$ cat config.mk
export PLATFORM = ihp-sg13g2
export DESIGN_NAME = game_sound_sequencer_flat
export DESIGN_NICKNAME = d
export VERILOG_FILES = /design/src/rtl/game_sound_sequencer_if.sv /design/src/rtl/game_sound_sequencer.sv /design/src/flat_wrapper.sv
export SDC_FILE = /design/constraint.sdc
export NUM_CORES = 1
export LEC_CHECK = 0
export BUFFER_PORTS_ARGS = -buffer_cell sg13g2_buf_2
export CORE_ASPECT_RATIO = 0.7
export CORE_MARGIN = 20
export CORE_UTILIZATION = 40
export CTS_CLUSTER_DIAMETER = 60
export DETAILED_ROUTE_END_ITERATION = 8
export RECOVER_POWER = 100
export SLEW_MARGIN = 30
export SYNTH_ARGS = -nofsm -noshare
export SYNTH_HDL_FRONTEND = slang
export SYNTH_SLANG_ARGS = --single-unit
$ cat constraint.sdc
create_clock -name clk -period 1.4 [get_ports clk]
set_input_delay 0.35 -clock clk [delete_from_list [all_inputs] [get_ports clk]]
set_output_delay 0.35 -clock clk [all_outputs]
set_load 0.02 [all_outputs]
$ cat src/rtl/game_sound_sequencer_if.sv
`default_nettype none
// +----------------------------------------------------------------------------+
// | Module      : game_sound_sequencer_if                                      |
// | Description : Event inputs and tone outputs of the game sound sequencer.   |
// |               SOUND_COLLISION_EN adds the collisionPulse event line.       |
// | Revision    : 1.0                                                          |
// +----------------------------------------------------------------------------+
interface game_sound_sequencer_if #(
  parameter int TONE_W = 4
) ();
  logic              startOfFrame;
  logic              winPulse;
  logic              losePulse;
  logic              scoredPulse;
`ifdef SOUND_COLLISION_EN
  logic              collisionPulse;
`endif
  logic              tone_en;
  logic [TONE_W-1:0] tone_idx;
  logic              busy;
  logic [1:0]        cur_event;
  logic              seq_done;

`ifdef SOUND_COLLISION_EN
  modport master (
    output startOfFrame, winPulse, losePulse, scoredPulse, collisionPulse,
    input  tone_en, tone_idx, busy, cur_event, seq_done
  );
  modport slave (
    input  startOfFrame, winPulse, losePulse, scoredPulse, collisionPulse,
    output tone_en, tone_idx, busy, cur_event, seq_done
  );
`else
  modport master (
    output startOfFrame, winPulse, losePulse, scoredPulse,
    input  tone_en, tone_idx, busy, cur_event, seq_done
  );
  modport slave (
    input  startOfFrame, winPulse, losePulse, scoredPulse,
    output tone_en, tone_idx, busy, cur_event, seq_done
  );
`endif
endinterface
`default_nettype wire

$ cat src/rtl/game_sound_sequencer.sv
`default_nettype none
// +----------------------------------------------------------------------------+
// | Module      : game_sound_sequencer                                         |
// | Description : Edge-detects game events and plays a per-event note ROM,     |
// |               timed in video frames; higher-priority events preempt.       |
// |               SOUND_COLLISION_EN enables the lowest-priority click event.  |
// | Revision    : 1.0                                                          |
// +----------------------------------------------------------------------------+
module game_sound_sequencer #(
  parameter int GAP_FRAMES = 1,
  parameter int TONE_W     = 4
) (
  input  logic                  clk,
  input  logic                  resetN,
  game_sound_sequencer_if.slave bus
);
  localparam logic [1:0] S_IDLE = 2'd0;
  localparam logic [1:0] S_LOAD = 2'd1;
  localparam logic [1:0] S_PLAY = 2'd2;
  localparam logic [1:0] S_GAP  = 2'd3;

  localparam logic [5:0] c_gap_frames = 6'(GAP_FRAMES);

  logic [1:0]        r_state, w_next_state;
  logic [3:0]        w_in, r_in_d, w_rise, r_pend;
  logic [1:0]        r_cur_event, r_note_ptr, w_sel_ev;
  logic [5:0]        r_dur_cnt, r_gap_cnt;
  logic [TONE_W-1:0] r_tone_idx;
  logic              r_seq_done;
  logic              w_any_pend, w_preempt;
  logic              w_select, w_load, w_advance, w_done, w_dur_dec, w_gap_dec;
  logic [3:0]        w_rom_idx;
  logic [5:0]        w_rom_dur;
  logic              w_rom_last;

  // Event code doubles as bit position: 0=scored 1=win 2=lose 3=collision
`ifdef SOUND_COLLISION_EN
  assign w_in = {bus.collisionPulse, bus.losePulse, bus.winPulse, bus.scoredPulse};
`else
  assign w_in = {1'b0, bus.losePulse, bus.winPulse, bus.scoredPulse};
`endif

  always_comb begin
    w_rise = w_in & ~r_in_d;
`ifdef SOUND_COLLISION_EN
    if (r_state != S_IDLE) w_rise[3] = 1'b0;
`endif
  end

  function automatic logic [1:0] rank(input logic [1:0] ev);
    case (ev)
      2'd2:    rank = 2'd3;
      2'd1:    rank = 2'd2;
      2'd0:    rank = 2'd1;
      default: rank = 2'd0;
    endcase
  endfunction

  always_comb begin
    w_sel_ev = 2'd3;
    if (r_pend[2])      w_sel_ev = 2'd2;
    else if (r_pend[1]) w_sel_ev = 2'd1;
    else if (r_pend[0]) w_sel_ev = 2'd0;
  end

  assign w_any_pend = |r_pend;
  assign w_preempt  = w_any_pend && (rank(w_sel_ev) > rank(r_cur_event));

  always_comb begin
    w_rom_idx  = 4'd0;
    w_rom_dur  = 6'd1;
    w_rom_last = 1'b1;
    case ({r_cur_event, r_note_ptr})
      4'b00_00: begin w_rom_idx = 4'd8;  w_rom_dur = 6'd6;  w_rom_last = 1'b0; end
      4'b00_01: begin w_rom_idx = 4'd10; w_rom_dur = 6'd6;  end
      4'b01_00: begin w_rom_idx = 4'd8;  w_rom_dur = 6'd10; w_rom_last = 1'b0; end
      4'b01_01: begin w_rom_idx = 4'd10; w_rom_dur = 6'd10; w_rom_last = 1'b0; end
      4'b01_10: begin w_rom_idx = 4'd12; w_rom_dur = 6'd10; w_rom_last = 1'b0; end
      4'b01_11: begin w_rom_idx = 4'd15; w_rom_dur = 6'd20; end
      4'b10_00: begin w_rom_idx = 4'd7;  w_rom_dur = 6'd15; w_rom_last = 1'b0; end
      4'b10_01: begin w_rom_idx = 4'd5;  w_rom_dur = 6'd15; w_rom_last = 1'b0; end
      4'b10_10: begin w_rom_idx = 4'd3;  w_rom_dur = 6'd15; w_rom_last = 1'b0; end
      4'b10_11: begin w_rom_idx = 4'd0;  w_rom_dur = 6'd30; end
      4'b11_00: begin w_rom_idx = 4'd14; w_rom_dur = 6'd2;  end
      default:  ;
    endcase
  end

  always_ff @(posedge clk or negedge resetN) begin
    if (!resetN) r_state <= S_IDLE;
    else         r_state <= w_next_state;
  end

  always_comb begin
    w_next_state = r_state;
    w_select     = 1'b0;
    w_load       = 1'b0;
    w_advance    = 1'b0;
    w_done       = 1'b0;
    w_dur_dec    = 1'b0;
    w_gap_dec    = 1'b0;
    case (r_state)
      S_IDLE: begin
        if (w_any_pend) begin
          w_select     = 1'b1;
          w_next_state = S_LOAD;
        end
      end
      S_LOAD: begin
        if (w_preempt) begin
          w_select = 1'b1;
        end else begin
          w_load       = 1'b1;
          w_next_state = S_PLAY;
        end
      end
      S_PLAY: begin
        if (w_preempt) begin
          w_select     = 1'b1;
          w_next_state = S_LOAD;
        end else if (bus.startOfFrame) begin
          w_dur_dec = 1'b1;
          if (r_dur_cnt == 6'd1) begin
            if (w_rom_last) begin
              w_done       = 1'b1;
              w_next_state = S_IDLE;
            end else begin
              w_advance    = 1'b1;
              w_next_state = (c_gap_frames == 6'd0) ? S_LOAD : S_GAP;
            end
          end
        end
      end
      S_GAP: begin
        if (w_preempt) begin
          w_select     = 1'b1;
          w_next_state = S_LOAD;
        end else if (bus.startOfFrame) begin
          w_gap_dec = 1'b1;
          if (r_gap_cnt == 6'd1) w_next_state = S_LOAD;
        end
      end
      default: w_next_state = S_IDLE;
    endcase
  end

  always_comb begin
    bus.tone_en = (r_state == S_PLAY);
    bus.busy    = (r_state != S_IDLE);
  end

  assign bus.tone_idx  = r_tone_idx;
  assign bus.cur_event = r_cur_event;
  assign bus.seq_done  = r_seq_done;

  always_ff @(posedge clk or negedge resetN) begin
    if (!resetN) begin
      r_in_d      <= 4'd0;
      r_pend      <= 4'd0;
      r_cur_event <= 2'd0;
      r_note_ptr  <= 2'd0;
      r_dur_cnt   <= 6'd0;
      r_gap_cnt   <= 6'd0;
      r_tone_idx  <= '0;
      r_seq_done  <= 1'b0;
    end else begin
      r_in_d     <= w_in;
      r_seq_done <= w_done;
      // Selection clears before a same-edge rise can re-set: one-deep per event
      for (int i = 0; i < 4; i++) begin
        if (w_select && (w_sel_ev == 2'(i))) r_pend[i] <= 1'b0;
        else if (w_rise[i])                   r_pend[i] <= 1'b1;
      end
      if (w_select) begin
        r_cur_event <= w_sel_ev;
        r_note_ptr  <= 2'd0;
      end
      if (w_load) begin
        r_tone_idx <= TONE_W'(w_rom_idx);
        r_dur_cnt  <= w_rom_dur;
      end
      if (w_dur_dec) r_dur_cnt <= r_dur_cnt - 6'd1;
      if (w_advance) begin
        r_note_ptr <= r_note_ptr + 2'd1;
        r_gap_cnt  <= c_gap_frames;
      end
      if (w_gap_dec) r_gap_cnt <= r_gap_cnt - 6'd1;
    end
  end
endmodule
`default_nettype wire

$ cat src/flat_wrapper.sv
// flat-port wrapper written by rule: the top's interface ports become plain ports
module game_sound_sequencer_flat 
#(
  parameter int GAP_FRAMES = 1,
  parameter int TONE_W     = 4
)
  (clk, resetN, bus_startOfFrame, bus_winPulse, bus_losePulse, bus_scoredPulse, bus_tone_en, bus_tone_idx, bus_busy, bus_cur_event, bus_seq_done);
  game_sound_sequencer_if #(.TONE_W(TONE_W)) bus_i ();
  input  logic clk;
  input  logic resetN;
  input wire logic [$bits(bus_i.startOfFrame)-1:0] bus_startOfFrame;
  input wire logic [$bits(bus_i.winPulse)-1:0] bus_winPulse;
  input wire logic [$bits(bus_i.losePulse)-1:0] bus_losePulse;
  input wire logic [$bits(bus_i.scoredPulse)-1:0] bus_scoredPulse;
  output wire logic [$bits(bus_i.tone_en)-1:0] bus_tone_en;
  output wire logic [$bits(bus_i.tone_idx)-1:0] bus_tone_idx;
  output wire logic [$bits(bus_i.busy)-1:0] bus_busy;
  output wire logic [$bits(bus_i.cur_event)-1:0] bus_cur_event;
  output wire logic [$bits(bus_i.seq_done)-1:0] bus_seq_done;
  assign bus_i.startOfFrame = bus_startOfFrame;
  assign bus_i.winPulse = bus_winPulse;
  assign bus_i.losePulse = bus_losePulse;
  assign bus_i.scoredPulse = bus_scoredPulse;
  assign bus_tone_en = bus_i.tone_en;
  assign bus_tone_idx = bus_i.tone_idx;
  assign bus_busy = bus_i.busy;
  assign bus_cur_event = bus_i.cur_event;
  assign bus_seq_done = bus_i.seq_done;
  game_sound_sequencer #(.GAP_FRAMES(GAP_FRAMES), .TONE_W(TONE_W)) u_core (.clk(clk), .resetN(resetN), .bus(bus_i));
endmodule
==> flow_summary_export.csv, run 1 <==
group,metric,value,unit
outcome,status,"complete, no violations",
cells_and_area,post-route-cell-area,3291,um2
routing,detail_route.first_pass.iterations,4,
sta,timing.final.hold_violations,0,
logic_synthesis,synth_comb_area_leader,"simple AND/OR/NAND/NOR gates",
cells_and_area,layout.core_utilization,0.4687,
worst_hold_path,hp-class,"input pin to register",
logic_synthesis,synthDominantCellAreaShare,0.4871,
sta,slew_viol_final,0,
clock_network,clkSlewWorstSetupHoldPaths,40,ps
placement,place.gp.congestion,0.4561,
logic_synthesis,number_of_different_library_cells_in_the_post_synthesis_netlist,32,
cells_and_area,fillers,439,
logic_synthesis,yosys-top-cells-area,"sg13g2_dfrbpq_1 49%, sg13g2_o21ai_1 5.7%, sg13g2_nand2_1 4.3%",
power,netSwitchingPower,1127,uW
critical_path,timing.critical_path.required,1500,ps
sta,worst-slew-pin-transition,224.0,ps
global_routing,number_of_global_route_vias_before_repair,1454,
clock_network,clock_tree_from_tritoncts,"built",
die,floorplan.initialDensity,0.4297,
logic_synthesis,syn_nets,192,
clock_network,clk_root_buffer_cell,"sg13g2_buf_4",
cells_and_area,multi_input_area,1332,um2
global_routing,grt_antenna_before_repair,0,
power,netSwitchingFraction,0.3225,
critical_path,critPathCapture,"u_core.r_gap_cnt[0]$_DFFE_PN0P_",
cells_and_area,syn2layout_area_growth,9.080,%
clock_network,cts_made_buffers,9,
placement,post_place_cells,214,
sta,finClkSkew,4.490,ps
power,leakage,0.2419,uW
die,die-height,112.7,um
worst_hold_path,timing.hold.worst_path_depth,1,
sta,timing.final.ws_setup,137.9,ps
power,clock_power_share,0.128,
critical_path,worst_r2r_path_depth,7,
die,fp-row-count,18,
cells_and_area,sequential_cell_area,1470,um2
logic_synthesis,post_synthesis_cell_area,3017,um2
sta,post-route-period-util,0.9015,
placement,post-place-ws,52.46,ps
global_routing,grt_pass1_wl,8.604,mm
logic_synthesis,yosys_warnings,1,
sta,grt_setup_unrepaired,"no",
placement,detailed_place_hpwl,3.878,mm
cells_and_area,finalNonFillerCells,227,
clock_network,clk-insertion-delay-late,220,ps
routing,avgRoutedWirePerCell,22.27,um
critical_path,regToRegSetupSlack,140,ps
placement,port_buffers,14,
logic_synthesis,synthSimpleGateAreaFrac,0.2436,
logic_synthesis,synth_seq_cells,30,
logic_synthesis,synth_compound_gate_area_share,0.1593,
job,timing.max_cap.violations,0,
routing,ant_nets,0,
logic_synthesis,synthesis.instances,186,
routing,wl,5.056,mm
critical_path,worst_r2r_startpoint,"u_core.bus.cur_event[1]$_DFFE_PN0P_",
critical_path,crit_fanout,7,
global_routing,groute.usage.overall,0.04885,
logic_synthesis,synthXorXnorAreaFrac,0.01443,
critical_path,critPathLaunch,"u_core.bus.cur_event[1]$_DFFE_PN0P_",
critical_path,critPathKind,"register to register",
sta,max-slew-margin-rel,0.9107,
clock_network,number_of_buffers_on_the_longest_clock_path,2,
die,die_x,143.8,um
sta,drv_fanout,0,
cells_and_area,fin_nets,233,
placement,dpl_cell_area,3161,um2
die,io_pins,15,
sta,fin_crit,1262,ps
cells_and_area,drive_gt1_frac,0.07048,
die,fp.dieArea,16200,um2
sta,setup_viol,0,
clock_network,clkSinkCount,30,
logic_synthesis,synth_sequential_area_ratio,0.4871,
logic_synthesis,synth_area_per_cell,16.22,um2
sta,fin_setup_tns,0,ps
power,cell_internal_pwr,2368,uW
power,combPwrFrac,0.370,
sta,max_freq,792.3,MHz
clock_network,cts_hold_buf,0,
routing,initialDrtViolationCount,96,
logic_synthesis,synthMuxAreaShare,0.02466,
critical_path,crit_path_start_kind,"register",
routing,detailroute.via_count,1405,
power,power_per_cell_area,1062,nW/um2
critical_path,signal_arrival_time_at_the_worst_endpoint,1370,ps
cells_and_area,insertedDiodeCount,0,
die,tap_cells,0,
critical_path,crit_path_end_kind,"register",
routing,route.detailed.vias_per_inst,6.189,
clock_network,ctsHtreeMaxLevel,3,
routing,detail_route.drc_violations,0,
global_routing,largest_net_degree_at_the_start_of_global_routing,9,
die,core_area,7022,um2
clock_network,cts_repair_resize_count,0,
global_routing,grt_overflow_total,0,
critical_path,r2r_end,"u_core.r_gap_cnt[0]$_DFFE_PN0P_",
power,pwr-share-seq,0.502,
power,vdd.ir_drop.worst,5991,uV
logic_synthesis,yosysTopAreaCell,"sg13g2_dfrbpq_1",
[state kept, by name, summed over array words and instances (netlist names)]
name / count
u_core.r_pend: 4
u_core.bus.cur_event: 2
u_core.r_in_d: 3
u_core.r_gap_cnt: 6
u_core.r_dur_cnt: 6
u_core.bus.seq_done: 1
u_core.r_state: 2
u_core.r_note_ptr: 2
u_core.bus.tone_idx: 4
[logic make-up (layout without fill, tap and decap cells)]
logic type / after synthesis / in the layout
flops: 30 / 30
simple gates: 81 / 81
buf+inv: 20 / 61
compound gates: 48 / 48
mux: 4 / 4
xor+xnor: 3 / 3
[synthesized netlist by cell type (all sizes together)]
cell type	count
nand4	6
o21ai	19
xor2	1
or2	7
and4	1
nand2b	9
a221oi	1
or4	1
a21oi	13
xnor2	2
nand3	8
and2	1
a22oi	8
buf	9
dfrbpq	30
and3	2
mux2	4
nor3	12
nor2b	6
nand2	19
nor4	1
nor2	8
inv	11
a21o	7
[timing repair]
action,in CTS,in global routing
setup buffers,0,2
setup endpoints to repair,0,5
endpoints found under the hold margin,0,0
[per-stage QoR]
stage | hold slack (ps) | total power (uW)
floorplan | 257.6 | 2831
global placement | 268.3 | 3075
detailed placement | 271.0 | 3085
CTS | 213.7 | 3543
global route | 195.4 | 3745
finish | 220.2 | 3496
[layer usage]
layer	GRT usage	routed length, um	vias to the layer above	part of all wire
Metal5	0	0	-	0
Metal4	0	28	0	0.0055
Metal3	0.08374	2480	8	0.49
Metal2	0.1150	2547	642	0.50
Metal1	-	-	755	-
[worst min path at each step]
stage | start | end | slack, ps
6_report | bus_winPulse | u_core.r_in_d[1]$_DFF_PN0_ | 220
5_1_grt | bus_losePulse | u_core.r_in_d[2]$_DFF_PN0_ | 200
4_1_cts | bus_losePulse | u_core.r_in_d[2]$_DFF_PN0_ | 210
3_5_place_dp | u_core.r_pend[3]$_DFFE_PN0P_ | u_core.r_pend[3]$_DFFE_PN0P_ | 270
3_3_place_gp | u_core.r_pend[3]$_DFFE_PN0P_ | u_core.r_pend[3]$_DFFE_PN0P_ | 270
2_1_floorplan | u_core.r_pend[3]$_DFFE_PN0P_ | u_core.r_pend[3]$_DFFE_PN0P_ | 260
[power groups by stage]
stage	sequential [uW]	combinational, uW	clock (uW)
3_5_place_dp	1770	1310	0
2_1_floorplan	1780	1060	0
3_3_place_gp	1770	1310	0
6_report	1760	1290	446
4_1_cts	1760	1330	455
5_1_grt	1790	1460	496
[cell type report]
type / count / share of cell area
timing repair buffer: 39 / 0.08765
clock buffer: 9 / 0.03969
inverter: 11 / 0.01819
sequential: 30 / 0.4465
clock inverter: 2 / 0.003308
multi-input combinational: 136 / 0.4046
[critical path, stage by stage, from the launching register on]
cell and delay (ps):
sg13g2_dfrbpq_1 250, sg13g2_xnor2_1 140, sg13g2_a221oi_1 190, sg13g2_nand4_1 130
sg13g2_buf_1 130, sg13g2_buf_1 140, sg13g2_nand2_1 60, sg13g2_mux2_1 100
[layout by cell type (no fill, tap or decap), types with 2 or more instances in the layout]
master            n
sg13g2_buf_4      9
sg13g2_nand4_1    6
sg13g2_nand3_1    8
sg13g2_o21ai_1   19
sg13g2_a22oi_1    8
sg13g2_buf_1     36
sg13g2_buf_2      3
sg13g2_mux2_1     4
sg13g2_nand2b_1   8
sg13g2_or2_1      6
sg13g2_inv_1     13
sg13g2_a21o_1     7
sg13g2_dfrbpq_1  30
sg13g2_xnor2_1    2
sg13g2_nor3_1    11
sg13g2_nor2_1     8
sg13g2_a21oi_1   13
sg13g2_nor2b_1    6
sg13g2_nand2_1   18
sg13g2_and3_1     2
(Power assumes the default switching activity.)
==> run 2, diff against run 1 <==
PLACE_DENSITY_LB_ADDON = 0.2   (was default)
==> run 2 against run 1 <==
Register-to-register slack worse by 20 ps. Sequential cell count unchanged. Worst setup slack lost 21 ps. Clock-buffer cell count stayed put. Cell area down 0.39%. Sequential share of layout area increased by 0.17 points.
==> flow_summary_export.csv, run 2 (same netlist as run 1, synthesis figures left out) <==
group,metric,value,unit
clock_network,number_of_buffers_on_the_longest_clock_path,2,
clock_network,cts_repair_resize_count,0,
critical_path,timing.critical_path.mode_cell,"sg13g2_buf_1",
die,die_x,143.8,um
critical_path,crit_path_start_kind,"register",
die,floorplan.initialDensity,0.4297,
critical_path,signal_arrival_time_at_the_worst_endpoint,1390,ps
routing,metal3_routed_wl,2.461,mm
placement,post_place_cells,214,
global_routing,grt_antenna_before_repair,0,
sta,worst-slew-pin-transition,241.8,ps
cells_and_area,insertedDiodeCount,0,
global_routing,groute.usage.overall,0.04897,
power,power_per_cell_area,1072,nW/um2
sta,timing.final.hold_violations,0,
power,cell_internal_pwr,2365,uW
clock_network,clk-insertion-delay-late,230,ps
power,leakage,0.2464,uW
clock_network,clk_root_buffer_cell,"sg13g2_buf_4",
sta,max_freq,779.5,MHz
routing,detailroute.via_count,1421,
critical_path,critPathKind,"register to register",
worst_hold_path,timing.hold.worst_path_depth,1,
cells_and_area,final_common_cell,"sg13g2_buf_1",
die,fp.dieArea,16200,um2
routing,avgRoutedWirePerCell,23.47,um
power,clock_power_share,0.126,
cells_and_area,sequential_cell_area,1470,um2
critical_path,worst_r2r_path_depth,7,
global_routing,number_of_global_route_vias_before_repair,1379,
global_routing,highest_utilization_routing_layer_at_the_global_route_stage,"Metal2",
power,pwr-share-seq,0.494,
clock_network,ctsHtreeMaxLevel,3,
sta,fin_crit,1283,ps
sta,setup_viol,0,
power,vdd.ir_drop.worst,6733,uV
routing,wl,5.305,mm
power,netSwitchingPower,1151,uW
die,fp-row-count,18,
routing,detail_route.wirelength.metal2,2.705,mm
die,die-height,112.7,um
power,netSwitchingFraction,0.3273,
global_routing,groute.layer.metal2.usage,0.1214,
die,io_pins,15,
global_routing,use_metal4,0,
critical_path,crit_path_end_kind,"register",
die,tap_cells,0,
cells_and_area,layout.cells.most_common_list,"36 x sg13g2_buf_1, 30 x sg13g2_dfrbpq_1, 19 x sg13g2_o21ai_1, 19 x sg13g2_nand2_1",
routing,detailroute.wirelength.metal4,138,um
routing,ant_nets,0,
clock_network,cts_hold_buf,0,
clock_network,cts_setup_buffers,0,
sta,max-slew-margin-rel,0.9036,
worst_hold_path,hp-class,"input pin to register",
placement,detailed_place_hpwl,4.087,mm
power,combPwrFrac,0.379,
clock_network,clkSlewWorstSetupHoldPaths,40,ps
placement,place.gp.congestion,0.4717,
sta,post-route-period-util,0.9163,
cells_and_area,multi_input_area,1328,um2
critical_path,crit_fanout,6,
critical_path,timing.critical_path.required,1510,ps
routing,route.detailed.vias_per_inst,6.288,
routing,detail_route.drc_violations,0,
clock_network,clock_tree_from_tritoncts,"built",
sta,finClkSkew,6.158,ps
cells_and_area,fillers,429,
cells_and_area,finalNonFillerCells,226,
placement,port_buffers,14,
critical_path,crit_chain,"or4_1 > nor3_2 > nand4_1 > buf_1 > buf_1 > nand2_1 > mux2_1",
global_routing,grt_pass1_wl,8.373,mm
critical_path,max_stage_delay,240,ps
routing,detail_route.first_pass.iterations,4,
sta,drv_fanout,0,
critical_path,critical_path_buf_inv_count,2,
sta,grt_setup_unrepaired,"no",
cells_and_area,drive_gt1_frac,0.06195,
global_routing,grt_overflow_total,0,
critical_path,critical-path-top-delay-family,"simple AND/OR/NAND/NOR gates",
cells_and_area,syn2layout_area_growth,8.659,%
cells_and_area,reg.largest.list,"u_core.r_dur_cnt x6, u_core.r_gap_cnt x6",
clock_network,cts_made_buffers,9,
clock_network,clkSinkCount,30,
sta,fin_setup_tns,0,ps
critical_path,regToRegSetupSlack,120,ps
sta,slew_viol_final,0,
die,core_area,7022,um2
job,timing.max_cap.violations,0,
cells_and_area,fin_nets,232,
global_routing,globalRoutemetal3Util,0.07928,
critical_path,crit_cells,7,
critical_path,crit_slowest_cell,"sg13g2_or4_1",
routing,initialDrtViolationCount,50,
global_routing,largest_net_degree_at_the_start_of_global_routing,9,
outcome,status,"complete, no violations",
## run 2: changes by cell type in the layout (fill, tap and decap cells not counted)
cell and delta:
sg13g2_buf_2 -1, sg13g2_nand2_1 +1, sg13g2_nand2_2 -1
## run 2: power groups by stage
stage | sequential (uW) | combinational, uW | clock, uW
floorplan | 1780 | 1060 | 0
global placement | 1740 | 1350 | 0
detailed placement | 1750 | 1370 | 0
CTS | 1740 | 1380 | 457
global route | 1770 | 1490 | 486
finish | 1740 | 1330 | 444
## run 2: layout make-up
cell class                 count  area share
clock buffer                   9     0.03985
clock inverter                 2    0.003320
inverter                      11     0.01826
multi-input combinational    136      0.4051
sequential                    30      0.4483
timing repair buffer          38     0.08522
## run 2: final timing paths
path                                                           end                               start
worst max-delay path               u_core.r_gap_cnt[0]$_DFFE_PN0P_     u_core.r_dur_cnt[1]$_DFFE_PN0P_
worst min-delay path                    u_core.r_in_d[1]$_DFF_PN0_                        bus_winPulse
worst max register to register     u_core.r_gap_cnt[0]$_DFFE_PN0P_     u_core.r_dur_cnt[1]$_DFFE_PN0P_
worst min register to register  u_core.bus.tone_idx[1]$_DFFE_PN0P_  u_core.bus.tone_idx[1]$_DFFE_PN0P_
max in group asynchronous            u_core.r_state[0]$_DFFE_PN0P_                              resetN
min in group asynchronous          u_core.r_dur_cnt[2]$_DFFE_PN0P_                              resetN
## run 2: metrics by stage
stage	setup slack, ps	hold WS (ps)	area (um2)	power (uW)	utilization
global placement	108.0	268.1	3161	3088	0.4501
global route	28.07	195.1	3279	3740	0.4669
detailed placement	53.15	270.4	3161	3120	0.4501
floorplan	182.3	257.6	3017	2831	-
finish	117.2	218.1	3279	3516	0.4669
CTS	63.72	211.5	3302	3576	0.4703
## run 2: per-layer routing
metal | part of all wire | up-vias
Metal1 | - | 756
Metal2 | 0.51 | 628
Metal3 | 0.46 | 37
Metal4 | 0.026 | 0
Metal5 | 0 | -
==> run 3, diff against run 2 <==
ABC_AREA = 1   (was default)
CORE_UTILIZATION = 50   (was 40)
SLEW_MARGIN = 20   (was 30)
==> run 3 against run 2 <==
Combinational power about the same. Sequential power hardly changed. Synthesized area grew 5.2%. Total power increased by 1.4%. Final cell count is 16% higher. Largest power group unchanged.
==> flow_summary_export.csv, run 3 <==
group,metric,value,unit
outcome,status,"complete, no violations",
critical_path,crit_path_end_kind,"primary output",
placement,post_place_cells,249,
logic_synthesis,synthesis.instances,226,
routing,detailroute.via_count,1475,
logic_synthesis,post_synthesis_cell_area,3175,um2
routing,initialDrtViolationCount,56,
logic_synthesis,synth_sequential_area_ratio,0.4629,
global_routing,grt_pass1_wl,8.438,mm
critical_path,crit_path_start_kind,"register",
logic_synthesis,synth.top_cells.by_count,"42 x sg13g2_nand2_1, 30 x sg13g2_dfrbpq_1, 27 x sg13g2_inv_1, 23 x sg13g2_nor2_1, 20 x sg13g2_nand3_1",
sta,grt_setup_unrepaired,"no",
die,tap_cells,0,
logic_synthesis,synth_seq_cells,30,
clock_network,cts_hold_buf,0,
sta,setup_viol,0,
clock_network,clkSlewWorstSetupHoldPaths,40,ps
placement,port_buffers,14,
clock_network,cts_made_buffers,9,
logic_synthesis,number_of_different_library_cells_in_the_post_synthesis_netlist,26,
critical_path,crit_chain,"nor2b_1 > buf_1 > buf_1",
routing,avgRoutedWirePerCell,18.75,um
die,die_x,135.2,um
routing,ant_nets,0,
clock_network,clk-insertion-delay-late,220,ps
die,fp.dieArea,14430,um2
critical_path,crit_fanout,5,
cells_and_area,reg.largest.list,"u_core.r_dur_cnt x6, u_core.r_gap_cnt x6",
logic_synthesis,yosysTopAreaCell,"sg13g2_dfrbpq_1",
sta,finClkSkew,4.121,ps
routing,wl,4.912,mm
power,pwr-share-seq,0.496,
cells_and_area,drive_gt1_frac,0.09924,
routing,detail_route.drc_violations,0,
die,floorplan.initialDensity,0.5524,
sta,max_freq,804.4,MHz
sta,post-route-period-util,0.8880,
power,power_per_cell_area,1047,nW/um2
routing,detailroute.wirelength.metal4,62,um
worst_hold_path,hp-class,"input pin to register",
logic_synthesis,synth_area_per_cell,14.05,um2
power,vdd.ir_drop.worst,6703,uV
logic_synthesis,synthDominantCellAreaShare,0.4629,
sta,max-slew-margin-rel,0.9001,
power,total_power,3567,uW
die,io_pins,15,
logic_synthesis,yosys_warnings,1,
placement,post-place-ws,153.7,ps
routing,detail_route.first_pass.iterations,4,
routing,route.detailed.vias_per_inst,5.630,
cells_and_area,finalNonFillerCells,262,
sta,worst-slew-pin-transition,250.6,ps
critical_path,signal_arrival_time_at_the_worst_endpoint,890,ps
job,timing.max_cap.violations,0,
power,cell_internal_pwr,2344,uW
die,die-height,106.7,um
global_routing,grt_antenna_before_repair,0,
clock_network,cts_repair_resize_count,0,
power,netSwitchingPower,1223,uW
critical_path,critPathKind,"register to primary output",
clock_network,cts_setup_buffers,0,
global_routing,largest_net_degree_at_the_start_of_global_routing,9,
clock_network,clock_tree_from_tritoncts,"built",
sta,timing.final.hold_violations,0,
clock_network,ctsHtreeMaxLevel,3,
clock_network,clk_root_buffer_cell,"sg13g2_buf_4",
die,core_area,5748,um2
global_routing,grt_overflow_total,0,
critical_path,crit_slowest_cell,"sg13g2_dfrbpq_1",
cells_and_area,fin_nets,268,
global_routing,number_of_global_route_vias_before_repair,1513,
clock_network,number_of_buffers_on_the_longest_clock_path,2,
sta,slew_viol_final,0,
sta,fin_crit,1243,ps
global_routing,groute.usage.overall,0.05459,
die,fp-row-count,16,
sta,hold_slack,216.9,ps
logic_synthesis,yosys-top-cells-area,"sg13g2_dfrbpq_1 46%, sg13g2_nand2_1 9.6%, sg13g2_nand3_1 5.7%",
cells_and_area,layout.cells.most_common_list,"47 x sg13g2_nand2_1, 31 x sg13g2_inv_1, 30 x sg13g2_dfrbpq_1",
cells_and_area,final_common_cell,"sg13g2_nand2_1",
sta,timing.final.ws_setup,156.8,ps
sta,fin_setup_tns,0,ps
power,netSwitchingFraction,0.3430,
logic_synthesis,syn_nets,232,
logic_synthesis,post-synth-top-count-cell,"sg13g2_nand2_1",
cells_and_area,insertedDiodeCount,0,
cells_and_area,syn2layout_area_growth,7.257,%
placement,detailed_place_hpwl,3.864,mm
sta,drv_fanout,0,
critical_path,timing.critical_path.mode_cell,"sg13g2_buf_1",
logic_synthesis,yosys_most_used_dff,"sg13g2_dfrbpq_1",
placement,place.gp.congestion,0.4784,
power,clock_power_share,0.123,
power,leakage,0.1570,uW
routing,top_layer_used,"Metal4",
critical_path,max_stage_delay,230,ps
routing,metal3_routed_wl,2.488,mm
critical_path,timing.critical_path.required,1050,ps
clock_network,clkSinkCount,30,
power,combPwrFrac,0.381,
routing,detail_route.wirelength.metal2,2.361,mm
[run 3: critical path, delay by kind of cell, from the launching register on]
family	cells	cell delay [ps]
simple gates	1	150
buf+inv	2	290
flops	1	230
[run 3: layout make-up]
cell class | count | area (um2)
clock inverters | 2 | 10.89
clock buffers | 9 | 130.6
fillers | 332 | 2342
repair buffers | 29 | 212.3
inverters | 32 | 183.3
flip-flops and latches | 30 | 1470
multi-input cells | 160 | 1399
[run 3: layer usage]
| metal | track usage | up-vias |
|---|---|---|
| Metal5 | 0 | - |
| Metal1 | - | 816 |
| Metal2 | 0.1284 | 643 |
| Metal4 | 0 | 0 |
| Metal3 | 0.09414 | 16 |
[run 3: cells by family after synthesis]
family          share of synthesized area
xor+xnor                          0.02286
buf+inv                           0.08801
flops                              0.4629
simple gates                       0.3354
compound gates                    0.09080
[run 3: worst paths after layout]
| kind | start | to | slack, ps | cells after the start |
|---|---|---|---|---|
| setup / recovery | u_core.r_state[1]$_DFFE_PN0P_ | bus_tone_en | 160 | 3 |
| max in group asynchronous | resetN | u_core.r_pend[2]$_DFFE_PN0P_ | 650 | 2 |
| min in group asynchronous | resetN | u_core.bus.tone_idx[0]$_DFFE_PN0P_ | 460 | 1 |
| hold reg to reg | u_core.r_pend[3]$_DFFE_PN0P_ | u_core.r_pend[3]$_DFFE_PN0P_ | 280 | 1 |
| hold / removal | bus_losePulse | u_core.r_in_d[2]$_DFF_PN0_ | 220 | 1 |
| setup reg to reg | u_core.bus.cur_event[1]$_DFFE_PN0P_ | u_core.r_dur_cnt[0]$_DFFE_PN0P_ | 190 | 10 |
[run 3: power groups by stage]
stage	combinational, uW	clock, uW	sequential (uW)
after floorplan	1140	0	1790
after global placement	1420	0	1780
after detailed placement	1430	0	1790
after CTS	1450	453	1770
after global routing	1570	492	1790
final	1360	440	1770
[run 3: metrics by stage]
step                      utilization  instance area [um2]
after global placement         0.5748                 3304
after CTS                      0.5994                 3446
after detailed placement       0.5748                 3304
after global routing           0.5925                 3406
final                          0.5925                 3406
after floorplan                     -                 3175
